===== src/rtl/rr_arbiter_n.sv =====
// ============================================================================
// Module      : rr_arbiter_n
// Description : Round-robin arbiter over 2**N requesters with hold-until-release
//               grants, optional hold-time limit and registered outputs.
// Revision    : 1.0 - initial release
// ============================================================================
`default_nettype none

module rr_arbiter_n #(
  parameter int N        = 2,
  parameter int MAX_HOLD = 16
) (
  input  logic                clk,
  input  logic                rst_n,
  input  logic [(1<<N)-1:0]   req,
  input  logic                done,
  output logic [(1<<N)-1:0]   gnt,
  output logic [N-1:0]        gnt_idx,
  output logic                gnt_valid,
  output logic                timeout
);

  localparam int R  = 1 << N;
  localparam int CW = (MAX_HOLD > 1) ? $clog2(MAX_HOLD) : 1;
  localparam logic [CW-1:0] HOLD_LAST = CW'((MAX_HOLD == 0) ? 0 : MAX_HOLD - 1);

  typedef enum logic {
    IDLE = 1'b0,
    BUSY = 1'b1
  } state_t;

  state_t          state, state_nx;
  logic [N-1:0]    ptr, ptr_nx;
  logic [CW-1:0]   hold_cnt, hold_cnt_nx;
  logic [N-1:0]    gnt_idx_nx;
  logic            gnt_valid_nx;
  logic            timeout_nx;
  logic [R-1:0]    gnt_nx;

  logic [R-1:0]    arb_req;
  logic [N-1:0]    start;
  logic [N-1:0]    cand;
  logic [N-1:0]    sel;
  logic            found;
  logic            limit_hit;
  logic            release_ev;

  // Release detection and arbitration; on a release the search restarts just
  // past the grantee and the grantee itself is excluded for this one decision.
  always_comb begin
    arb_req    = req;
    start      = ptr;
    limit_hit  = 1'b0;
    release_ev = 1'b0;
    if (state == BUSY) begin
      limit_hit  = (MAX_HOLD != 0) && (hold_cnt == HOLD_LAST);
      release_ev = done || !req[gnt_idx] || limit_hit;
      if (release_ev) begin
        start            = gnt_idx + 1'b1;
        arb_req[gnt_idx] = 1'b0;
      end
    end
    found = 1'b0;
    sel   = start;
    cand  = start;
    for (int i = 0; i < R; i++) begin
      cand = start + N'(i);
      if (!found && arb_req[cand]) begin
        found = 1'b1;
        sel   = cand;
      end
    end
  end

  always_comb begin
    state_nx     = state;
    ptr_nx       = ptr;
    hold_cnt_nx  = hold_cnt;
    gnt_idx_nx   = gnt_idx;
    gnt_valid_nx = gnt_valid;
    timeout_nx   = 1'b0;
    case (state)
      IDLE: begin
        if (found) begin
          state_nx     = BUSY;
          gnt_idx_nx   = sel;
          gnt_valid_nx = 1'b1;
          hold_cnt_nx  = '0;
        end
      end
      BUSY: begin
        if (release_ev) begin
          ptr_nx     = gnt_idx + 1'b1;
          // Pulse only when the limit alone forced the release.
          timeout_nx = limit_hit && !done && req[gnt_idx];
          if (found) begin
            gnt_idx_nx  = sel;
            hold_cnt_nx = '0;
          end else begin
            state_nx     = IDLE;
            gnt_valid_nx = 1'b0;
          end
        end else begin
          hold_cnt_nx = hold_cnt + 1'b1;
        end
      end
      default: state_nx = IDLE;
    endcase
    gnt_nx = '0;
    if (gnt_valid_nx) gnt_nx[gnt_idx_nx] = 1'b1;
  end

  always_ff @(posedge clk or negedge rst_n) begin
    if (!rst_n) begin
      state     <= IDLE;
      ptr       <= '0;
      hold_cnt  <= '0;
      gnt       <= '0;
      gnt_idx   <= '0;
      gnt_valid <= 1'b0;
      timeout   <= 1'b0;
    end else begin
      state     <= state_nx;
      ptr       <= ptr_nx;
      hold_cnt  <= hold_cnt_nx;
      gnt       <= gnt_nx;
      gnt_idx   <= gnt_idx_nx;
      gnt_valid <= gnt_valid_nx;
      timeout   <= timeout_nx;
    end
  end

endmodule

`default_nettype wire


===== config.mk =====
export PLATFORM = asap7
export DESIGN_NAME = rr_arbiter_n
export DESIGN_NICKNAME = d
export VERILOG_FILES = /design/src/rtl/rr_arbiter_n.sv
export SDC_FILE = /design/constraint.sdc
export NUM_CORES = 1
export LEC_CHECK = 0
export ABC_AREA = 1
export BUFFER_PORTS_ARGS = -buffer_cell BUFx2_ASAP7_75t_R
export CAP_MARGIN = 15
export CELL_PAD_IN_SITES_DETAIL_PLACEMENT = 1
export CELL_PAD_IN_SITES_GLOBAL_PLACEMENT = 2
export CORE_MARGIN = 1
export CORE_UTILIZATION = 30
export CORNER = TC
export CTS_CLUSTER_DIAMETER = 25
export DETAILED_ROUTE_END_ITERATION = 8
export GPL_TIMING_DRIVEN = 0
export PLACE_DENSITY_LB_ADDON = 0.1
export SLEW_MARGIN = 15
export SYNTH_ARGS = -nofsm -noshare
export SYNTH_HDL_FRONTEND = slang
export SYNTH_SLANG_ARGS = --single-unit

===== constraint.sdc =====
# times in ps, capacitances in fF
create_clock -name clk -period 420 [get_ports clk]
set_input_delay 0 -clock clk [delete_from_list [all_inputs] [get_ports clk]]
set_output_delay 0 -clock clk [all_outputs]
set_load 5 [all_outputs]

==> metrics.cfg, run 1 <==
[placed_design]
place_area_um2=24.8
numPortBuffers=14
gp_congestion=0.501
dp_cells=275
dpl.hpwl_um=360

[global_route]
groute.usage.overall_pct=5.56
globalRouteOverflowTotal=0
grt_pass1_wl_um=788
grt_pass1_vias=1723
grt_max_degree=16

[layout]
multi_input_area_um2=14.1
area.growth.synth_to_final_pct=36.8
stdcell_count=316
nFillCells=489
regArea_um2=5.69
postLayoutCellArea_um2=29.3
n_antenna_cell=0
fin_nets=264
layout-drive-gt1-share_pct=36.3

[yosys]
synth_common_cells=NAND2x1 (38), INVx1 (33), NOR2x1 (27)
ys_types=20
ys_seq_area_share_pct=26.6
ys_top_cells_by_area=DFFASRHQNx1 (27%), NAND2x1 (16%), OAI21x1 (11%)
synthCells=187
yosys_warnings=1
yosys_most_used_dff=DFFASRHQNx1
yosysMostFrequentCell=NAND2x1
yosysTopAreaCell=DFFASRHQNx1
synthArstFlopShare_pct=100
synth.cell_area_um2=21.4
synth.ff_latch_count=15
yosys.area.top_type_share_pct=26.6
synth.avg_cell_area_um2=0.114

[timing]
whs_ps=3.62
finalClockSkew_ps=3.28
clock.fmax_mhz=2370
setup_viol=3
drv_slew=0
worstMarginPinSlew_ps=69.0
period_share_pct=100
setup_slack_ps=-1.14
hold_violations=0
fin_tns_setup_ps=-3.19
fin_crit_ps=421
grt_setup_unrepaired=yes
slew_headroom_pct=78.4

[critical_path]
crit_chain=BUFx6f > NAND2x1 > AOI21x1 > OAI21x1 > OAI21x1 > BUFx6f > NAND2x2 > NAND2x2 > BUFx6f > XOR2x2 > NAND2x2 > NAND2x1 > OAI21x1 > AND2x2 > OAI21x1 > NAND2x2 > NOR2x1
reg2reg_depth=17
crit_path_top_delay_cell=DFFASRHQNx1
r2r_end=gnt[1]$_DFF_PN0_
cp_max_fo=7
cp.arrival_ps=451
worst-r2r-setup-slack_ps=-1
end_kind=register
start_kind=register
crit_type=reg2reg
r2r_start=gnt_idx[0]$_DFF_PN0_
cpPeakStageDelay_ps=70
crit_required_ps=450

[routing]
vias_per_cell=5.22
final_antenna_net_count=0
wire_per_inst_um=1.53
wl_um=482
drc=0
drt_iter0_drc=14
vias=1649
drtPass1Iterations=3

[clocking]
clock-sinks=15
cts_buffer_depth=2
cts_tree=built
clkTransAtPathRegs_ps=29
clockRootBuffer=BUFx2
htree_levels=1
clk_latency_ps=44
numCtsBuffers=3

[flow_run]
maxCapViolations=0

[floorplan]
core_um2=67.8
die_h_um=10.4
num_io_pins=15
start_util_pct=31.6
die-width_um=10.4
std_cell_rows=30
die_area_um2=109

[outcome]
violations=negative setup slack
status=finished, violations left

[hold_path]
hold_path.class=in2async

==> worst max-delay path by stage <==
stage | startpoint | slack, ps | endpoint | cells after the start
CTS | gnt_idx[0]$_DFF_PN0_ | -12 | gnt[1]$_DFF_PN0_ | 17
floorplan | gnt_idx[0]$_DFF_PN0_ | -16 | gnt[2]$_DFF_PN0_ | 17
finish | gnt_idx[0]$_DFF_PN0_ | -1 | gnt[1]$_DFF_PN0_ | 17
global route | gnt_idx[0]$_DFF_PN0_ | -21 | gnt[2]$_DFF_PN0_ | 19
global placement | gnt_idx[0]$_DFF_PN0_ | -54 | gnt[2]$_DFF_PN0_ | 18
detailed placement | gnt_idx[0]$_DFF_PN0_ | -63 | gnt[2]$_DFF_PN0_ | 18
==> through the flow <==
stage               setup slack (ps)  utilization, %
global placement               -53.8            36.6
finish                         -1.14            43.2
detailed placement             -62.8            36.6
floorplan                      -15.6               -
CTS                            -12.2            41.1
global route                   -21.0            43.2
==> flip-flops by register name, indices dropped and copies added, names as in the netlist <==
name and cells:
gnt 4, hold_cnt 4, gnt_idx 2, ptr 2, gnt_valid 1, state 1, timeout 1
==> cells by family after synthesis <==
kind of cell           Yosys count  synth area share [%]
AO/OA/AOI/OAI                   45                  23.9
XOR/XNOR                         2                  1.50
buffers and inverters           39                  9.47
flip-flops                      15                  26.6
other                            1                 0.204
AND/OR/NAND/NOR                 85                  38.4
==> metal layers <==
metal	track usage (%)	up-vias	share of wire (%)	routed length [um]
M1	-	693	-	-
M2	12.2	915	41	199
M3	12.4	34	54	258
M4	1.29	7	3.3	16
M5	0.725	0	1.7	8
M6	0	0	0	0
M7	0	-	0	0
==> worst max-delay path: cells and delay by family (launching register included) <==
family | cells | cell delay [ps]
flops | 1 | 70
buf+inv | 3 | 77
simple gates | 8 | 130
xor+xnor | 1 | 43
compound gates | 5 | 81
==> timing repair <==
action,4_1_cts,5_1_grt
pin swaps,22,10
setup endpoints to repair,11,10
gates cloned,1,0
hold buffers,3,0
resized for setup,6,7
setup buffers,22,11
endpoints found under the hold margin,15,0
==> placed cells by master, fill, tap and decap left out, drive strengths merged, types with 4 or more instances in the layout <==
master,n
AOI21,17
OAI21,21
NAND2,50
AO21,4
BUF,58
TIEHI,15
AND2,5
NOR2,27
INV,36
DFFASRHQN,15
==> final cells by class <==
cell class	instances	area share [%]
flip-flops and latches	15	19.4
multi-input cells	132	48.1
plain buffers	3	1.29
repair buffers	51	15.8
inverters	36	5.78
tie cells	15	2.24
clock buffers	4	1.44
well taps	60	5.98
Power of run 1 is not shown: default switching activity piles up to over one toggle a cycle in this logic, so the estimate is an artifact.
==> run 2, diff against run 1 <==
--- a/config.mk
+++ b/config.mk
@@ -11,7 +11,7 @@
 export CELL_PAD_IN_SITES_DETAIL_PLACEMENT = 1
 export CELL_PAD_IN_SITES_GLOBAL_PLACEMENT = 2
 export CORE_MARGIN = 1
-export CORE_UTILIZATION = 30
+export CORE_UTILIZATION = 34
 export CORNER = TC
 export CTS_CLUSTER_DIAMETER = 25
 export DETAILED_ROUTE_END_ITERATION = 8
==> run 2 against run 1 <==
Clock skew is 0.23 ps lower. Worst hold slack improved by 0.51 ps. Register-to-register slack lost 3 ps. Non-clock buffer count is the same. Sequential share of layout area increased by 0.078 points. The run still ends with negative setup slack unresolved. Global-route usage up 0.20 points. Critical endpoint is now gnt[3]$_DFF_PN0_. Critical path depth rose by 1. Largest cell class unchanged. Via count down 0.18%. Die area fell by 9.6%.
==> metrics.cfg, run 2 (synthesis gave the netlist of run 1 again) <==
[clocking]
clk_latency_ps=42  ; was 44 ps
cts_tree=built  ; unchanged
clkTransAtPathRegs_ps=27  ; was 29 ps
clockRootBuffer=BUFx2  ; unchanged
numCtsBuffers=3  ; unchanged
cts_buffer_depth=2  ; unchanged
clock-sinks=15  ; unchanged
htree_levels=1  ; unchanged

[layout]
final_common_cell=BUFx3  ; was NAND2x1
fin_nets=264  ; unchanged
n_antenna_cell=0  ; unchanged
layout_common_cells=BUFx3 (31), NAND2x1 (29), INVx1 (28), NOR2x1 (26)  ; was NAND2x1 (32), INVx1 (30), BUFx3 (28), NOR2x1 (26), OAI21x1 (21)
postLayoutCellArea_um2=29.2  ; was 29.3 um^2
top_regs=gnt (4), hold_cnt (4)  ; unchanged
layout-drive-gt1-share_pct=37.9  ; was 36.3%
area.growth.synth_to_final_pct=36.2  ; was 36.8%

[routing]
wl_m2_um=183  ; was 199 um
vias_per_cell=5.24  ; was 5.22
drt_iter0_drc=44  ; was 14
vias=1646  ; was 1,649
final_antenna_net_count=0  ; unchanged
m3WireLength_um=251  ; was 258 um
wire_per_inst_um=1.45  ; was 1.53 um
wl_um=454  ; was 482 um
wl_m4_um=11  ; was 16 um
drc=0  ; unchanged
drtPass1Iterations=3  ; unchanged

[hold_path]
hold_path.class=in2async  ; unchanged

[critical_path]
crit_chain=BUFx3 > INVx3 > NAND2x1 > AOI21x1 > OAI21x1 > OAI21x1 > BUFx6f > NAND2x2 > NAND2x2 > BUFx6f > XOR2x2 > NAND2x2 > NAND2x1 > OAI21x1 > AND2x2 > OAI21x1 > NAND2x2 > NOR2x1  ; was BUFx6f > NAND2x1 > AOI21x1 > OAI21x1 > OAI21x1 > BUFx6f > NAND2x2 > NAND2x2 > BUFx6f > XOR2x2 > NAND2x2 > NAND2x1 > OAI21x1 > AND2x2 > OAI21x1 > NAND2x2 > NOR2x1
start_kind=register  ; unchanged
cpPeakStageDelay_ps=68  ; was 70 ps
cp_max_fo=6  ; was 7
cp.arrival_ps=450  ; was 451 ps
crit_type=reg2reg  ; unchanged
crit_path_top_delay_cell=DFFASRHQNx1  ; unchanged
crit_family=simple AND/OR/NAND/NOR gates  ; unchanged
crit_required_ps=446  ; was 450 ps
end_kind=register  ; unchanged
path_buf_inv=4  ; was 3

[placed_design]
place_area_um2=24.7  ; was 24.8 um^2
numPortBuffers=14  ; unchanged
dpl.hpwl_um=345  ; was 360 um
gp_congestion=0.514  ; was 0.501

[global_route]
grt_max_degree=16  ; unchanged
globalRouteOverflowTotal=0  ; unchanged
groute.usage.overall_pct=5.76  ; was 5.56%
grt_pass1_vias=1617  ; was 1,723
grt_pass1_wl_um=734  ; was 788 um

[timing]
hold_violations=0  ; unchanged
period_share_pct=101  ; was 100%
worstMarginPinSlew_ps=66.2  ; was 69.0 ps
setup_viol=4  ; was 3
finalClockSkew_ps=3.05  ; was 3.28 ps
slew_headroom_pct=79.3  ; was 78.4%
setup_slack_ps=-4.24  ; was -1.14 ps
clock.fmax_mhz=2360  ; was 2370 MHz
grt_setup_unrepaired=yes  ; unchanged
drv_slew=0  ; unchanged
fin_crit_ps=424  ; was 421 ps

[outcome]
status=finished, violations left  ; unchanged
violations=negative setup slack  ; unchanged

[floorplan]
die-width_um=9.93  ; was 10.4 um
die_area_um2=98.7  ; was 109 um^2
num_io_pins=15  ; unchanged
core_um2=61.7  ; was 67.8 um^2
start_util_pct=34.7  ; was 31.6%
std_cell_rows=29  ; was 30
die_h_um=9.93  ; was 10.4 um

[flow_run]
maxCapViolations=0  ; unchanged

==> run 2: worst paths after layout <==
kind / cells past startpoint / to / slack (ps) / from
worst max-delay path: 18 / gnt[3]$_DFF_PN0_ / -4 / gnt_idx[0]$_DFF_PN0_
worst min-delay path: 4 / hold_cnt[3]$_DFF_PN0_ / 4 / rst_n
worst max register to register: 18 / gnt[3]$_DFF_PN0_ / -4 / gnt_idx[0]$_DFF_PN0_
worst min register to register: 2 / hold_cnt[3]$_DFF_PN0_ / 69 / hold_cnt[3]$_DFF_PN0_
max in group asynchronous: 4 / gnt[2]$_DFF_PN0_ / 393 / rst_n
min in group clk: 5 / timeout$_DFF_PN0_ / 5 / done
==> run 2: per-layer routing <==
| layer | part of all wire (%) | GRT usage [%] |
|---|---|---|
| M4 | 2.4 | 0.414 |
| M3 | 55 | 12.7 |
| M6 | 0 | 0 |
| M2 | 40 | 13.2 |
| M7 | 0 | 0 |
| M5 | 1.8 | 1.29 |
==> run 2: timing repair <==
item / CTS / global route
endpoints found under the hold margin: 15 / 0
pin swaps: 25 / 23
setup buffers: 25 / 9
setup endpoints to repair: 10 / 7
resized for setup: 10 / 6
hold buffers: 3 / 0
==> run 2: per-stage QoR <==
stage                     instances  worst slack, ps  utilization [%]  hold slack [ps]  setup TNS (ps)
after global placement          273            -51.1             40.1             9.35            -303
after detailed placement        273            -55.0             40.1             9.40            -327
after floorplan                 201            -15.6                -            -21.2           -64.2
final                           314            -4.24             47.2             4.12           -9.65
after global routing            314            -21.8             47.2             5.17           -92.6
after CTS                       305            -4.72             45.5             3.95           -9.18
==> run 2: worst register-to-register path: stages (launching register included) <==
cell         delay, ps
DFFASRHQNx1         68
BUFx3               27
INVx3               10
NAND2x1             11
AOI21x1             15
OAI21x1             12
OAI21x1             22
BUFx6f              27
NAND2x2             13
NAND2x2             28
BUFx6f              26
XOR2x2              34
NAND2x2             13
NAND2x1             15
OAI21x1             17
AND2x2              27
OAI21x1             20
NAND2x2             14
NOR2x1              11
==> run 2: cell type report <==
cell class,instances,area [um^2]
repair buffers,51,4.45
tie cells,15,0.656
inverters,36,1.72
clock buffers,4,0.292
well taps,58,1.69
plain buffers,3,0.379
fillers,450,32.6
flip-flops and latches,15,5.69
multi-input cells,132,14.3
Power of run 2 is left out for the same reason.
==> run 3, diff against run 2 <==
--- a/config.mk
+++ b/config.mk
@@ -10,7 +10,7 @@
 export CAP_MARGIN = 15
 export CELL_PAD_IN_SITES_DETAIL_PLACEMENT = 1
 export CELL_PAD_IN_SITES_GLOBAL_PLACEMENT = 2
-export CORE_MARGIN = 1
+export CORE_MARGIN = 0.75
 export CORE_UTILIZATION = 34
 export CORNER = TC
 export CTS_CLUSTER_DIAMETER = 25
==> run 3 against run 2 <==
The flow now finishes without violations. First-iteration DRC count fell by 61%. Critical path type unchanged. Sequential cell count did not move. Sequential share of layout area rose by 0.63 points. Largest cell class unchanged. Highest routed layer unchanged. Critical endpoint is now gnt[1]$_DFF_PN0_.
==> metrics.cfg, run 3 (synthesis gave the netlist of run 1 again) <==
[timing]
drv_slew=0  ; unchanged
setup_slack_ps=1.56  ; was -4.24 ps
slew_headroom_pct=79.9  ; was 79.3%
grt_setup_unrepaired=yes  ; unchanged
period_share_pct=99.6  ; was 101%
setup_viol=0  ; was 4
fin_crit_ps=418  ; was 424 ps
finalClockSkew_ps=3.19  ; was 3.05 ps
hold_violations=0  ; unchanged
worstMarginPinSlew_ps=64.4  ; was 66.2 ps
clock.fmax_mhz=2390  ; was 2360 MHz

[floorplan]
die-width_um=9.43  ; was 9.93 um
die_h_um=9.43  ; was 9.93 um
start_util_pct=34.7  ; unchanged
std_cell_rows=29  ; unchanged
num_io_pins=15  ; unchanged
die_area_um2=89.0  ; was 98.7 um^2
core_um2=61.7  ; unchanged

[placed_design]
dpl.hpwl_um=336  ; was 345 um
place_area_um2=24.7  ; unchanged
place_ws_ps=-53.4  ; was -55.0 ps
numPortBuffers=14  ; unchanged
gp_congestion=0.526  ; was 0.514

[layout]
top_regs=gnt (4), hold_cnt (4)  ; unchanged
postLayoutCellArea_um2=28.2  ; was 29.2 um^2
layout-drive-gt1-share_pct=32.8  ; was 37.9%
nFillCells=465  ; was 450
final_common_cell=NAND2x1  ; was BUFx3
area.growth.synth_to_final_pct=32.0  ; was 36.2%
fin_nets=258  ; was 264
n_antenna_cell=0  ; unchanged
layout_common_cells=NAND2x1 (34), INVx1 (31), NOR2x1 (27), BUFx3 (24)  ; was BUFx3 (31), NAND2x1 (29), INVx1 (28), NOR2x1 (26)

[routing]
final_antenna_net_count=0  ; unchanged
wire_per_inst_um=1.39  ; was 1.45 um
vias_per_cell=5.17  ; was 5.24
vias=1591  ; was 1,646
drc=0  ; unchanged
drt_iter0_drc=17  ; was 44
drtPass1Iterations=2  ; was 3
wl_um=429  ; was 454 um

[global_route]
grtUsagem3_pct=14.4  ; was 12.7%
grt_util_m2_pct=14.9  ; was 13.2%
globalRouteOverflowTotal=0  ; unchanged
grt_use_m4_pct=0.834  ; was 0.414%
grt_pass1_vias=1703  ; was 1,617
busiest_layer=M2  ; unchanged
grt_pass1_wl_um=754  ; was 734 um
groute.usage.overall_pct=6.60  ; was 5.76%
grt_max_degree=16  ; unchanged

[flow_run]
maxCapViolations=0  ; unchanged

[critical_path]
cpPeakStageDelay_ps=68  ; about the same
crit_path_top_delay_cell=DFFASRHQNx1  ; unchanged
cp.arrival_ps=445  ; was 450 ps
path_buf_inv=3  ; was 4
crit_required_ps=446  ; about the same
start_kind=register  ; unchanged
end_kind=register  ; unchanged
crit_type=reg2reg  ; unchanged
crit_chain=BUFx6f > NAND2x2 > AOI21x1 > OAI21x1 > OAI21x1 > BUFx6f > NAND2x2 > NAND2x2 > BUFx6f > XOR2x2 > NAND2x2 > NAND2x1 > OAI21x1 > AND2x2 > OAI21x1 > NAND2x2 > NOR2x1  ; was BUFx3 > INVx3 > NAND2x1 > AOI21x1 > OAI21x1 > OAI21x1 > BUFx6f > NAND2x2 > NAND2x2 > BUFx6f > XOR2x2 > NAND2x2 > NAND2x1 > OAI21x1 > AND2x2 > OAI21x1 > NAND2x2 > NOR2x1
cp_max_fo=7  ; was 6
cpMostUsedCell=NAND2x2
crit_family=simple AND/OR/NAND/NOR gates  ; unchanged

[clocking]
clkTransAtPathRegs_ps=27  ; about the same
clock-sinks=15  ; unchanged
clockRootBuffer=BUFx2  ; unchanged
cts_buffer_depth=2  ; unchanged
htree_levels=1  ; unchanged
clk_latency_ps=43  ; was 42 ps
cts_tree=built  ; unchanged
numCtsBuffers=3  ; unchanged

[hold_path]
hold_path.class=in2async  ; unchanged

[outcome]
status=finished clean  ; was finished, violations left

## run 3: cell count changes in the layout (fill, tap and decap cells not counted), sizes merged
cell,previous run,this run
BUF,58,52
## run 3: path summary, 6_finish.rpt
check | startpoint | end | slack [ps] | depth (start not counted)
worst max-delay path | gnt_idx[0]$_DFF_PN0_ | gnt[1]$_DFF_PN0_ | 2 | 17
worst min-delay path | rst_n | hold_cnt[3]$_DFF_PN0_ | 4 | 4
worst max register to register | gnt_idx[0]$_DFF_PN0_ | gnt[1]$_DFF_PN0_ | 2 | 17
worst min register to register | hold_cnt[3]$_DFF_PN0_ | hold_cnt[3]$_DFF_PN0_ | 69 | 2
max in group asynchronous | rst_n | ptr[1]$_DFFE_PN0P_ | 395 | 4
min in group clk | done | timeout$_DFF_PN0_ | 4 | 5
## run 3: what timing repair did
action,4_1_cts,5_1_grt
pin swaps,22,20
gates resized for setup,5,2
setup endpoints to repair,10,5
hold endpoints to repair,15,0
setup buffers,26,2
hold buffers,3,0
## run 3: per-layer routing
metal | wire [um] | part of all wire (%) | up-vias
M7 | 0 | 0 | -
M3 | 228 | 53 | 37
M6 | 0 | 0 | 0
M5 | 10 | 2.3 | 0
M2 | 178 | 41 | 862
M4 | 12 | 2.8 | 11
M1 | - | - | 681
## run 3: cell type report
type | count | area, um^2 | share of cell area [%]
plain buffers | 3 | 0.379 | 1.34
clock buffers | 4 | 0.292 | 1.03
inverters | 36 | 1.68 | 5.94
multi-input cells | 132 | 13.9 | 49.1
flip-flops and latches | 15 | 5.69 | 20.1
well taps | 58 | 1.69 | 5.99
tie cells | 15 | 0.656 | 2.32
repair buffers | 45 | 3.98 | 14.1
## run 3: worst register-to-register path, stage by stage (launching register included)
cell,delay (ps)
DFFASRHQNx1,68
BUFx6f,29
NAND2x2,15
AOI21x1,13
OAI21x1,15
OAI21x1,15
BUFx6f,26
NAND2x2,18
NAND2x2,18
BUFx6f,23
XOR2x2,44
NAND2x2,13
NAND2x1,17
OAI21x1,17
AND2x2,27
OAI21x1,20
NAND2x2,14
NOR2x1,11
## run 3: stage by stage
step                std cells  hold slack, ps  setup TNS [ps]  util [%]
global placement          273            9.64            -303      40.1
CTS                       306            3.86           -1.77      45.3
detailed placement        273            9.37            -317      40.1
floorplan                 201           -21.2           -64.2         -
global route              308            4.27           -80.3      45.7
finish                    308            4.02               0      45.7
Power of run 3 is left out for the same reason.
